`config.mk`:
```
export PLATFORM = ihp-sg13g2
export DESIGN_NAME = muldiv_iter
export DESIGN_NICKNAME = d
export VERILOG_FILES = /design/src/rtl/muldiv_iter.sv
export SDC_FILE = /design/constraint.sdc
export NUM_CORES = 1
export LEC_CHECK = 0
export BUFFER_PORTS_ARGS = -buffer_cell sg13g2_buf_2
export CAP_MARGIN = 25
export CORE_MARGIN = 17
export CORE_UTILIZATION = 63
export CTS_CLUSTER_DIAMETER = 40
export DETAILED_ROUTE_END_ITERATION = 8
export PLACE_DENSITY = 0.9
export SLEW_MARGIN = 20
export SYNTH_ARGS = -nofsm -noshare
export SYNTH_HDL_FRONTEND = slang
export SYNTH_SLANG_ARGS = --single-unit
```
`constraint.sdc`:
```
create_clock -name clk -period 4.4 [get_ports clk]
set_input_delay 0.66 -clock clk [delete_from_list [all_inputs] [get_ports clk]]
set_output_delay 0.66 -clock clk [all_outputs]
set_load 0.03 [all_outputs]
```
`src/rtl/muldiv_iter.sv`:
```
// muldiv_iter: iterative radix-2 multiply / restoring divide unit driving HI/LO
module muldiv_iter #(
   parameter int WIDTH = 32
) (
   input  logic             clk,
   input  logic             rst,
   input  logic             start,
   input  logic             abort,
   input  logic             mul0_div1_sel,
   input  logic             is_signed,
   input  logic [WIDTH-1:0] in_a,
   input  logic [WIDTH-1:0] in_b,
   output logic             busy,
   output logic             done,
   output logic             stall_req,
   output logic             div_by_zero,
   output logic [WIDTH-1:0] out_hi,
   output logic [WIDTH-1:0] out_lo
);
   localparam int CW = $clog2(WIDTH + 1);
   typedef enum logic [1:0] {IDLE, BUSY, DONE} state_t;
   state_t state, state_nxt;
   logic [2*WIDTH-1:0] acc, acc_nxt, prod;
   logic [WIDTH-1:0] mcand, mag_a, mag_b, quot, rem;
   logic [WIDTH:0] sum, rem_sh;
   logic [CW-1:0] cnt;
   logic op_div, neg_lo, neg_hi, sign_a, sign_b, launch, last;
   always_comb begin
      sign_a    = is_signed & in_a[WIDTH-1];
      sign_b    = is_signed & in_b[WIDTH-1];
      mag_a     = sign_a ? -in_a : in_a;
      mag_b     = sign_b ? -in_b : in_b;
      launch    = (state == IDLE) & start & ~abort;
      last      = (state == BUSY) & (cnt == CW'(1));
      sum       = {1'b0, acc[2*WIDTH-1:WIDTH]} + {1'b0, mcand};
      rem_sh    = acc[2*WIDTH-1:WIDTH-1];
      acc_nxt   = op_div ? (rem_sh >= {1'b0, mcand} ? {rem_sh[WIDTH-1:0] - mcand, acc[WIDTH-2:0], 1'b1}
                                                    : {rem_sh[WIDTH-1:0], acc[WIDTH-2:0], 1'b0})
                         : (acc[0] ? {sum, acc[WIDTH-1:1]} : {1'b0, acc[2*WIDTH-1:1]});
      prod      = neg_lo ? -acc_nxt : acc_nxt;
      quot      = neg_lo ? -acc_nxt[WIDTH-1:0] : acc_nxt[WIDTH-1:0];
      rem       = neg_hi ? -acc_nxt[2*WIDTH-1:WIDTH] : acc_nxt[2*WIDTH-1:WIDTH];
      state_nxt = abort            ? IDLE :
                  state == IDLE    ? (launch ? ((mul0_div1_sel && in_b == '0) ? DONE : BUSY) : IDLE) :
                  state == BUSY    ? (last ? DONE : BUSY) : IDLE;
      busy      = state == BUSY;
      done      = (state == DONE) & ~abort;
      stall_req = (start & (state == IDLE)) | (state == BUSY);
   end
   always_ff @(posedge clk or posedge rst) begin
      if (rst) begin
         state       <= IDLE;
         acc         <= '0;
         mcand       <= '0;
         cnt         <= '0;
         op_div      <= 1'b0;
         neg_lo      <= 1'b0;
         neg_hi      <= 1'b0;
         div_by_zero <= 1'b0;
         out_hi      <= '0;
         out_lo      <= '0;
      end else begin
         state <= state_nxt;
         if (launch) begin
            mcand  <= mul0_div1_sel ? mag_b : mag_a;
            acc    <= {{WIDTH{1'b0}}, mul0_div1_sel ? mag_a : mag_b};
            cnt    <= CW'(WIDTH);
            op_div <= mul0_div1_sel;
            neg_lo <= sign_a ^ sign_b;
            neg_hi <= sign_a;
            if (mul0_div1_sel && in_b == '0) begin
               out_lo      <= '1;
               out_hi      <= in_a;
               div_by_zero <= 1'b1;
            end
         end else if (busy && !abort) begin
            acc <= acc_nxt;
            cnt <= cnt - CW'(1);
            if (last) begin
               out_hi <= op_div ? rem : prod[2*WIDTH-1:WIDTH];
               out_lo <= op_div ? quot : prod[WIDTH-1:0];
               if (op_div) div_by_zero <= 1'b0;
            end
         end
      end
   end
endmodule

```
==> impl_results.rst, run 1 <==
.. list-table::
   :header-rows: 1

   * - Metric
     - Value
   * - Status
     - complete, but fails checks
   * - Violations in the final reports
     - fanout limit
   * - Routed via count
     - 19686
   * - Number of nets at the end of the flow
     - 2649
   * - Portion of netlist area occupied by mux cells
     - 5.38%
   * - Port bufs
     - 137
   * - Skew-Pair Late Insertion Delay
     - 390 ps
   * - Number of buffers and inverters on the critical path
     - 2
   * - Least-Margin Pin Slew
     - 656 ps
   * - Unrepaired setup endpoints after global routing
     - no
   * - Number of max-capacitance violations reported
     - 0
   * - Pin count of the biggest net entering global routing
     - 17
   * - Per-instance average area after synthesis
     - 12.6 um2
   * - Count of fill cells added during filler insertion
     - 2294
   * - Final clock skew
     - 11.2 ps
   * - Number of warnings printed during yosys synthesis
     - 1
   * - Number of design-rule violations left by the first detailed-router iteration
     - 2195
   * - Synthesized-area fraction occupied by ao, oa, aoi and oai cells
     - 19.1%
   * - RD Place Congestion
     - 0.601
   * - Main area contributors after synthesis
     - dfrbpq_1 (27%), o21ai_1 (7.9%), nand2_1 (6.9%)
   * - Cell Chain, Critical Path
     - nor2b_2 -> a221oi_1 -> o21ai_1 -> a21o_1 -> nand3_1 -> a21oi_1 -> a21o_1 -> buf_2 -> buf_1 -> or4_1 -> nand4_1 -> nand3_1 -> nand4_1 -> nor4_2 -> nand3_1 -> o21ai_1 -> xor2_1 -> a221oi_1
   * - Worst Setup End Kind
     - flip-flop
   * - Predominant post-synthesis flop cell
     - dfrbpq_1
   * - Count of final max-slew check failures
     - 0
   * - Y dimension of the die
     - 257 um
   * - Post-placement cell count
     - 2528
   * - Placeable core region
     - 48800 um2
   * - Pins over their fanout limit
     - 1
   * - Critical path launch point type
     - flip-flop
   * - Antenna diode count
     - 0
   * - Die width
     - 257 um
   * - Setup Fix Bufs, Post-CTS
     - 0
   * - Number of gates given a new drive strength after cts
     - 0
   * - Data required, critical path
     - 4610 ps
   * - DRT antenna net count
     - 0
   * - Share of synthesized area occupied by flip-flops and latches
     - 26.8%
   * - Critical-path cell with the highest stage delay
     - o21ai_1
   * - Clock H-tree levels
     - 5
   * - Clock sink total
     - 172
   * - Wirelength, routed
     - 83900 um
   * - Max_slew headroom
     - 73.9%
   * - Initial cell density of the core
     - 64.3%
   * - Placed instance area
     - 31400 um2
   * - Tapcells inserted
     - 0
   * - DRC
     - 0
   * - Worst slack on hold paths
     - 294 ps
   * - Setup violators final
     - 0
   * - Simple-gate share of the synthesized area
     - 27.1%
   * - XOR/XNOR share of the synthesized area
     - 9.94%
   * - Shortest clock period the worst path allows after layout
     - 3850 ps
   * - Critical path's largest stage delay
     - 340 ps
   * - Area Growth Syn to Fin
     - 4.91%
   * - Number of antenna violations at the first check in global routing
     - 0
   * - CP Class
     - flip-flop to flip-flop
   * - Leading cell types in the layout, fill and taps excluded
     - nand2_1 (299), o21ai_1 (274), buf_1 (228)
   * - Path class of the lowest-slack min-delay path
     - flip-flop to flip-flop
   * - Buffer levels on the longest clock path
     - 3
   * - TritonCTS clock tree
     - done
   * - Maximum operating frequency
     - 0.260 GHz
   * - Worst vdd ir
     - 11.4 mV
   * - Die area
     - 66200 um2
   * - Layout Cell Area excl Fill
     - 32900 um2
   * - Distinct cell type count of the synthesized netlist
     - 38
   * - Clock-pin slew of the registers on the worst-case setup and hold paths
     - 30 ps
   * - Final non-filler cell total
     - 2589
   * - First-pass GRT wire length
     - 126000 um
   * - Largest family of logic cells by synthesized area
     - simple AND/OR/NAND/NOR gates
   * - Most frequent standard cell in the layout excluding fill and tap cells
     - nand2_1
   * - IO Pins
     - 138
   * - Share of layout cells above drive strength 1
     - 8.50%
   * - Cell row count
     - 58
   * - Maximum fanout encountered on the critical timing path
     - 8
   * - Post-route clock period utilization
     - 87.5%
   * - Number of nets in the synthesized netlist
     - 2559
   * - Cell taking the most area after synthesis
     - dfrbpq_1
   * - Clock root cell
     - buf_8
   * - Drt wl/cell
     - 32.4 um
   * - Gate family responsible for the most delay along the worst path
     - compound AO/OA/AOI/OAI gates
   * - Vias in the first global route
     - 17774
   * - Global Route Usage Sum
     - 16.3%
   * - Detailed-route vias per instance
     - 7.60
   * - Static power due to leakage
     - 1220 nW
   * - CTS Hold Bufs
     - 0
   * - Grt total ovfl
     - 0
   * - Instance count of the mapped netlist
     - 2489
   * - Post-synthesis instance area
     - 31400 um2
   * - Share of the synthesized area in the top cell type
     - 26.8%
   * - Cell Pwr Density
     - 324 nW/um2
   * - Aggregate negative setup slack
     - 0 ps
   * - Detailed placement HPWL
     - 65400 um
   * - Total iterations of the first detailed-routing run
     - 5
   * - Critical Path Most Common Cell
     - nand3_1
   * - Arrival time of data at the critical path endpoint
     - 4060 ps
   * - Inserted Clock Buffers
     - 49
   * - Number of flip-flops and latches in the synthesized netlist
     - 172
   * - Number of endpoints with negative hold slack in the final report
     - 0
tightest hold or removal path, delay by kind of cell, from the launching register on:
kind	cells	cell delay, ps
buffers and inverters	1	30
AOI/OAI and AO/OA	1	50
DFF	1	180
cell type report:
cell class	count	area, um2	area share [%]
Inverter	128	700	2.13
Clock inverter	12	65.3	0.198
Timing Repair Buffer	367	2920	8.85
Clock buffer	49	1500	4.57
Multi-Input combinational cell	1861	19300	58.7
Sequential cell	172	8430	25.6
flip-flops by register name (all words and copies together) (netlist names), 2 cells and up:
register  cells
out_hi       32
out_lo       32
acc          64
cnt           6
state         2
mcand        32
per-stage QoR:
step                utilization (%)  worst slack [ps]  total power [mW]
detailed placement             64.2               481              8.76
finish                         67.4               548              10.7
CTS                            67.4               723              10.5
global placement               64.2               650              8.54
floorplan                         -               609              7.62
global route                   67.4               319              11.2
report_power, final:
group / internal, mW / switching (mW)
registers: 2.90 / 0.436
clock network: 1.09 / 0.575
logic: 2.09 / 3.59
total: 6.08 / 4.60
worst paths after layout:
kind,from,to,slack (ps),cells past startpoint
max in group asynchronous,rst,mcand[28]$_DFFE_PP0P_,2610,6
max reg2reg,mcand[0]$_DFFE_PP0P_,out_hi[30]$_DFFE_PP0P_,550,18
min in group asynchronous,rst,acc[31]$_DFFE_PP0P_,720,2
min,out_lo[4]$_DFFE_PP0P_,out_lo[4]$_DFFE_PP0P_,290,2
max,mcand[0]$_DFFE_PP0P_,out_hi[30]$_DFFE_PP0P_,550,18
min reg2reg,out_lo[4]$_DFFE_PP0P_,out_lo[4]$_DFFE_PP0P_,290,2
Yosys cell counts, types with 30 or more instances:
| cell | instances |
|---|---|
| nor3_1 | 81 |
| nor2_1 | 172 |
| or2_1 | 36 |
| mux2_1 | 93 |
| dfrbpq_1 | 172 |
| o21ai_1 | 274 |
| a21o_1 | 50 |
| a22oi_1 | 51 |
| buf_1 | 216 |
| xor2_1 | 67 |
| nand2_1 | 299 |
| nand2b_1 | 56 |
| nor2b_1 | 38 |
| nand4_1 | 46 |
| buf_4 | 30 |
| nand3_1 | 61 |
| xnor2_1 | 148 |
| buf_2 | 70 |
| a21oi_1 | 149 |
| a221oi_1 | 56 |
| inv_1 | 126 |
| and2_1 | 46 |
metal layers:
layer / global-route usage (%) / vias up / share of wire [%] / routed length, um
Metal1: - / 8702 / - / -
Metal2: 40.9 / 9072 / 44 / 37000
Metal3: 23.2 / 1844 / 40 / 33600
Metal4: 2.61 / 68 / 15 / 12300
Metal5: 0.383 / - / 1.1 / 925
kinds of logic after synthesis:
family	after synthesis
xor gates and xnor gates	215
buffers and inverters	456
muxes	93
AOI/OAI and AO/OA	591
DFF	172
and+or+nand+nor	962
(Power assumes the default switching activity.)
==> run 2: changes to the inputs <==
Settings changed: PLACE_DENSITY 0.9 to not set, PLACE_DENSITY_LB_ADDON set to 0.15.
==> run 2 against run 1 <==
Net effect:
- the run still ends with fanout limit unresolved
- sequential power about the same
- sequential share of layout area fell by 0.063 points
- setup slack worse by 81 ps
- via count down 5.6%
- sequential cell count unchanged
- wire length fell by 2.7%
- clock power about the same
- cell count up 0.39%
- power fell by 0.34%
- combinational power about the same
- critical endpoint is now out_hi[31]$_DFFE_PP0P_
- largest cell class unchanged
- highest routed layer unchanged
==> impl_results.rst, run 2 (synthesized netlist as in run 1, its figures left out) <==
.. list-table::
   :header-rows: 1

   * - Metric
     - Value
   * - Post-route worst setup slack
     - 467 ps
   * - Post-route clock period utilization
     - 89.4%
   * - Critical path destination
     - out_hi[31]$_DFFE_PP0P_
   * - End of the worst register-to-register path
     - out_hi[31]$_DFFE_PP0P_
   * - Setup violators final
     - 0
   * - Initial cell density of the core
     - 64.3%
   * - DRT antenna net count
     - 0
   * - Leading cell types in the layout, fill and taps excluded
     - nand2_1 (299), o21ai_1 (274), buf_1 (236)
   * - Shortest clock period the worst path allows after layout
     - 3930 ps
   * - Launch point of the critical path
     - mcand[0]$_DFFE_PP0P_
   * - Grt total ovfl
     - 0
   * - Cell row count
     - 58
   * - Critical path launch point type
     - flip-flop
   * - Global Route Usage Sum
     - 16.0%
   * - Least-Margin Pin Slew
     - 599 ps
   * - Maximum operating frequency
     - 0.254 GHz
   * - Number of gates given a new drive strength after cts
     - 0
   * - Pre-CTS WS
     - 440 ps
   * - Path class of the lowest-slack min-delay path
     - flip-flop to flip-flop
   * - Die area
     - 66200 um2
   * - Placeable core region
     - 48800 um2
   * - Worst vdd ir
     - 6.76 mV
   * - Number of endpoints with negative hold slack in the final report
     - 0
   * - Maximum fanout encountered on the critical timing path
     - 8
   * - Internal power of the cells
     - 6.10 mW
   * - Most frequent standard cell in the layout excluding fill and tap cells
     - nand2_1
   * - Part of the total power dissipated in the clock network
     - 15.6%
   * - Number of antenna violations at the first check in global routing
     - 0
   * - Clock sink total
     - 172
   * - Worst Setup End Kind
     - flip-flop
   * - Switching portion of total power
     - 42.7%
   * - CP Class
     - flip-flop to flip-flop
   * - Switching power
     - 4.55 mW
   * - Placed instance area
     - 31400 um2
   * - Detailed placement HPWL
     - 66400 um
   * - Violations in the final reports
     - fanout limit
   * - Status
     - complete, but fails checks
   * - Vias in the first global route
     - 17433
   * - Final clock skew
     - 19.0 ps
   * - Pin count of the biggest net entering global routing
     - 17
   * - Arrival time of data at the critical path endpoint
     - 4190 ps
   * - Pins over their fanout limit
     - 1
   * - Combinational share of power
     - 53.2%
   * - Most flops, register
     - acc
   * - CTS Hold Bufs
     - 0
   * - Port bufs
     - 137
   * - Wirelength, routed
     - 81600 um
   * - Number of nets at the end of the flow
     - 2659
   * - Inserted Clock Buffers
     - 49
   * - Routed via count
     - 18584
   * - Clock root cell
     - buf_8
   * - Number of max-capacitance violations reported
     - 0
   * - Number of flip-flops in the largest register
     - 64
   * - Die width
     - 257 um
   * - Setup Fix Bufs, Post-CTS
     - 0
   * - R2r setup slk
     - 470 ps
   * - Drt wl/cell
     - 31.4 um
   * - Aggregate negative setup slack
     - 0 ps
   * - Clock-pin slew of the registers on the worst-case setup and hold paths
     - 30 ps
   * - Max_slew headroom
     - 76.1%
   * - Static power due to leakage
     - 1170 nW
   * - First-pass GRT wire length
     - 123000 um
   * - Detailed-route vias per instance
     - 7.15
   * - TritonCTS clock tree
     - done
   * - IO Pins
     - 138
   * - Number of design-rule violations left by the first detailed-router iteration
     - 1776
   * - Cell Pwr Density
     - 323 nW/um2
   * - RD Place Congestion
     - 0.562
   * - Sequential share of power
     - 31.2%
   * - Worst R2R Path Depth
     - 18
   * - Skew-Pair Late Insertion Delay
     - 380 ps
   * - Total iterations of the first detailed-routing run
     - 5
   * - DRC
     - 0
   * - Area Growth Syn to Fin
     - 5.17%
   * - Clock H-tree levels
     - 5
   * - Worst flop-to-flop path startpoint
     - mcand[0]$_DFFE_PP0P_
   * - Layout Cell Area excl Fill
     - 33000 um2
   * - Y dimension of the die
     - 257 um
   * - Tapcells inserted
     - 0
   * - Count of final max-slew check failures
     - 0
   * - Buffer levels on the longest clock path
     - 3
   * - Unrepaired setup endpoints after global routing
     - no
   * - Data required, critical path
     - 4650 ps
   * - Share of layout cells above drive strength 1
     - 8.54%
   * - Count of fill cells added during filler insertion
     - 2515
   * - Antenna diode count
     - 0
==> run 2: cell count changes in the layout (fill, tap and decap cells not counted) <==
cell | before | now
buf_2 | 139 | 140
buf_4 | 0 | 1
buf_1 | 228 | 236
==> run 2: critical path, cell delays in order (launching register included) <==
cell and delay [ps]:
dfrbpq_1 250, nor2b_2 180, a221oi_1 150, o21ai_1 350
a21o_1 220, nand3_1 170, a21oi_1 280, buf_1 240
buf_1 210, a221oi_1 210, nor3_1 230, a21oi_1 280
nor3_1 140, nand4_1 180, a21oi_1 170, nand4_1 160
o21ai_1 140, xor2_1 130, a21o_1 120
==> run 2: layout make-up <==
type	count	area, um2	share of cell area (%)
Multi-Input combinational cell	1861	19300	58.5
Sequential cell	172	8430	25.5
Clock buffer	49	1500	4.56
Clock inverter	12	65.3	0.198
Timing Repair Buffer	377	3000	9.08
Inverter	128	700	2.12
==> run 2: stage by stage <==
step                utilization [%]  power (mW)  std cells  hold WS, ps
floorplan                         -        7.62       2489          270
global placement               64.4        8.68       2538          272
detailed placement             64.4        8.81       2538          278
CTS                            67.6        10.5       2599          286
global route                   67.6        11.2       2599          303
finish                         67.6        10.6       2599          282
==> run 2: metal layers <==
| metal | up-vias | wire length [um] | GRT usage (%) |
|---|---|---|---|
| Metal1 | 8719 | - | - |
| Metal2 | 8722 | 38900 | 40.2 |
| Metal3 | 1112 | 34300 | 23.7 |
| Metal4 | 31 | 8250 | 1.68 |
| Metal5 | - | 214 | 0.0263 |
==> run 2: how the worst min path moves through the flow <==
stage	startpoint	endpoint	slack [ps]	cells after the start
3_3_place_gp	mcand[5]$_DFFE_PP0P_	mcand[5]$_DFFE_PP0P_	270	2
4_1_cts	mcand[5]$_DFFE_PP0P_	mcand[5]$_DFFE_PP0P_	290	2
5_1_grt	out_lo[22]$_DFFE_PP0P_	out_lo[22]$_DFFE_PP0P_	300	2
3_5_place_dp	mcand[5]$_DFFE_PP0P_	mcand[5]$_DFFE_PP0P_	280	2
2_1_floorplan	acc[1]$_DFFE_PP0P_	acc[1]$_DFFE_PP0P_	270	2
6_report	mcand[5]$_DFFE_PP0P_	mcand[5]$_DFFE_PP0P_	280	2
==> run 2: power groups by stage <==
stage | logic, mW | registers [mW] | clock network (mW)
CTS | 5.54 | 3.31 | 1.66
global placement | 5.37 | 3.31 | 0
detailed placement | 5.48 | 3.32 | 0
floorplan | 4.35 | 3.27 | 0
finish | 5.67 | 3.32 | 1.67
global route | 6.14 | 3.37 | 1.72
==> run 3: changes to the inputs <==
Settings changed: ABC_CLOCK_PERIOD_IN_PS set to 4170, REMOVE_ABC_BUFFERS set to 1.
Clock period 4.4 ns to 4.17 ns, I/O delays scaled along.
==> run 3 against run 2 <==
Net effect:
- the flow still finishes with violations (fanout limit)
- sequential share of layout area down 0.089 points
- setup slack got worse by 6.3 ps
- global-route usage hardly changed
- clock-buffer cell count unchanged
- critical endpoint is now out_hi[28]$_DFFE_PP0P_
- largest cell class unchanged
- highest routed layer unchanged
==> impl_results.rst, run 3 (synthesized netlist as in run 1, its figures left out) <==
.. list-table::
   :header-rows: 1

   * - Metric
     - Value
   * - Inserted Clock Buffers
     - 49
   * - Routed via count
     - 18491
   * - Buffer levels on the longest clock path
     - 3
   * - Most flops, register
     - acc
   * - Worst vdd ir
     - 8.77 mV
   * - Clock root cell
     - buf_8
   * - Drt wl/cell
     - 31.1 um
   * - Number of antenna violations at the first check in global routing
     - 0
   * - Area Growth Syn to Fin
     - 5.54%
   * - Pin count of the biggest net entering global routing
     - 17
   * - Worst slack on hold paths
     - 291 ps
   * - DRC
     - 0
   * - Port bufs
     - 137
   * - Total iterations of the first detailed-routing run
     - 5
   * - Number of max-capacitance violations reported
     - 0
   * - Global Route Usage Sum
     - 16.0%
   * - Worst Setup End Kind
     - flip-flop
   * - Path class of the lowest-slack min-delay path
     - flip-flop to flip-flop
   * - DRT antenna net count
     - 0
   * - Critical path launch point type
     - flip-flop
   * - Placeable core region
     - 48800 um2
   * - Shortest clock period the worst path allows after layout
     - 3710 ps
   * - Number of gates given a new drive strength after cts
     - 0
   * - Die area
     - 66200 um2
   * - Setup Fix Bufs, Post-CTS
     - 0
   * - Least-Margin Pin Slew
     - 567 ps
   * - Critical-path cell with the highest stage delay
     - and4_1
   * - Critical path's largest stage delay
     - 310 ps
   * - Cell Pwr Density
     - 339 nW/um2
   * - Internal power of the cells
     - 6.44 mW
   * - Static power due to leakage
     - 1160 nW
   * - Switching portion of total power
     - 42.5%
   * - CTS Hold Bufs
     - 0
   * - Cell Chain, Critical Path
     - buf_1 -> nor2b_1 -> a21o_1 -> a221oi_1 -> o21ai_1 -> nand3_1 -> a21oi_1 -> a21o_1 -> buf_1 -> mux2_1 -> a22oi_1 -> and4_1 -> nand4_1 -> nor2_1 -> nand3b_1 -> a21oi_1 -> nor4_1 -> nor4_2
   * - Number of design-rule violations left by the first detailed-router iteration
     - 1762
   * - Violations in the final reports
     - fanout limit
   * - Number of flip-flops in the largest register
     - 64
   * - Skew-Pair Late Insertion Delay
     - 380 ps
   * - Most frequent standard cell in the layout excluding fill and tap cells
     - nand2_1
   * - Setup violators final
     - 0
   * - Leading cell types in the layout, fill and taps excluded
     - nand2_1 (299), o21ai_1 (274), buf_1 (254)
   * - Data required, critical path
     - 4410 ps
   * - IO Pins
     - 138
   * - Initial cell density of the core
     - 64.3%
   * - Count of final max-slew check failures
     - 0
   * - Detailed-route vias per instance
     - 7.07
   * - Clock H-tree levels
     - 5
   * - Tapcells inserted
     - 0
   * - Hold wc startpoint
     - out_lo[26]$_DFFE_PP0P_
   * - Placed instance area
     - 31600 um2
   * - Switching power
     - 4.77 mW
   * - TritonCTS clock tree
     - done
   * - Clock sink total
     - 172
   * - Cell row count
     - 58
   * - Status
     - complete, but fails checks
   * - Number of endpoints with negative hold slack in the final report
     - 0
   * - Part of the total power dissipated in the clock network
     - 15.5%
   * - Vias in the first global route
     - 17562
   * - Max_slew headroom
     - 77.4%
   * - Count of fill cells added during filler insertion
     - 2504
   * - Pins over their fanout limit
     - 1
   * - First-pass GRT wire length
     - 124000 um
   * - Die width
     - 257 um
   * - Launch point of the critical path
     - mcand[5]$_DFFE_PP0P_
   * - Arrival time of data at the critical path endpoint
     - 3940 ps
   * - Maximum operating frequency
     - 0.270 GHz
   * - CP Class
     - flip-flop to flip-flop
   * - Detailed placement HPWL
     - 66600 um
   * - Sequential share of power
     - 31.4%
   * - RD Place Congestion
     - 0.565
   * - Share of layout cells above drive strength 1
     - 8.45%
   * - Antenna diode count
     - 0
   * - Worst flop-to-flop path startpoint
     - mcand[5]$_DFFE_PP0P_
   * - Wirelength, routed
     - 81300 um
   * - Grt total ovfl
     - 0
   * - Y dimension of the die
     - 257 um
   * - Maximum fanout encountered on the critical timing path
     - 7
   * - Final cell utilization of the core
     - 67.9%
   * - Post-route clock period utilization
     - 88.9%
   * - Layout Cell Area excl Fill
     - 33100 um2
   * - Unrepaired setup endpoints after global routing
     - no
   * - Final clock skew
     - 10.1 ps
   * - Number of nets at the end of the flow
     - 2676
   * - Combinational share of power
     - 53.1%
   * - Clock-pin slew of the registers on the worst-case setup and hold paths
     - 30 ps
-- run 3: cell count changes in the layout (fill, tap and decap cells not counted), sizes merged --
cell | previous run | this run
buf | 426 | 443
-- run 3: metal layers --
metal   track usage [%]  wire (um)  up-vias  share of wire, %
Metal1                -          -     8767                 -
Metal3             24.2      35000     1023                43
Metal4             1.59       7270       19               8.9
Metal5                0        127        -              0.16
Metal2             39.9      38900     8682                48
-- run 3: critical path, delay by kind of cell, from the launching register on --
kind                   cells  cell delay (ps)
AO/OA/AOI/OAI              7             1340
AND/OR/NAND/NOR            8             1480
buffers and inverters      2              340
multiplexers               1              210
flip-flops                 1              220
-- run 3: path summary, 6_finish.rpt --
| kind | end | slack, ps | depth (start not counted) |
|---|---|---|---|
| min in group asynchronous | state[0]$_DFF_PP0_ | 840 | 3 |
| max | out_hi[28]$_DFFE_PP0P_ | 460 | 18 |
| min reg2reg | out_lo[26]$_DFFE_PP0P_ | 290 | 2 |
| min | out_lo[26]$_DFFE_PP0P_ | 290 | 2 |
| max in group asynchronous | mcand[28]$_DFFE_PP0P_ | 2490 | 6 |
| max reg2reg | out_hi[28]$_DFFE_PP0P_ | 460 | 18 |
-- run 3: power groups by stage --
stage / combinational [mW] / sequential, mW / clock (mW)
after floorplan: 3.66 / 3.77 / 0
after global placement: 5.66 / 3.51 / 0
after detailed placement: 5.77 / 3.52 / 0
after CTS: 5.82 / 3.51 / 1.73
after global routing: 6.45 / 3.57 / 1.80
final: 5.96 / 3.52 / 1.74
-- run 3: area by class of cell --
class	count	area [um2]	share of cell area, %
clock inverter	12	65.3	0.197
inverter	128	700	2.11
multi-input combinational	1861	19300	58.3
timing repair buffer	394	3110	9.40
clock buffer	49	1500	4.54
sequential	172	8430	25.4
-- run 3: through the flow --
stage	power, mW	instances	worst slack, ps	TNS (ps)
4_1_cts	11.1	2616	584	0
6_report	11.2	2616	461	0
5_1_grt	11.8	2616	221	0
3_3_place_gp	9.17	2555	370	0
3_5_place_dp	9.30	2555	229	0
2_1_floorplan	7.43	2161	-512	-9250
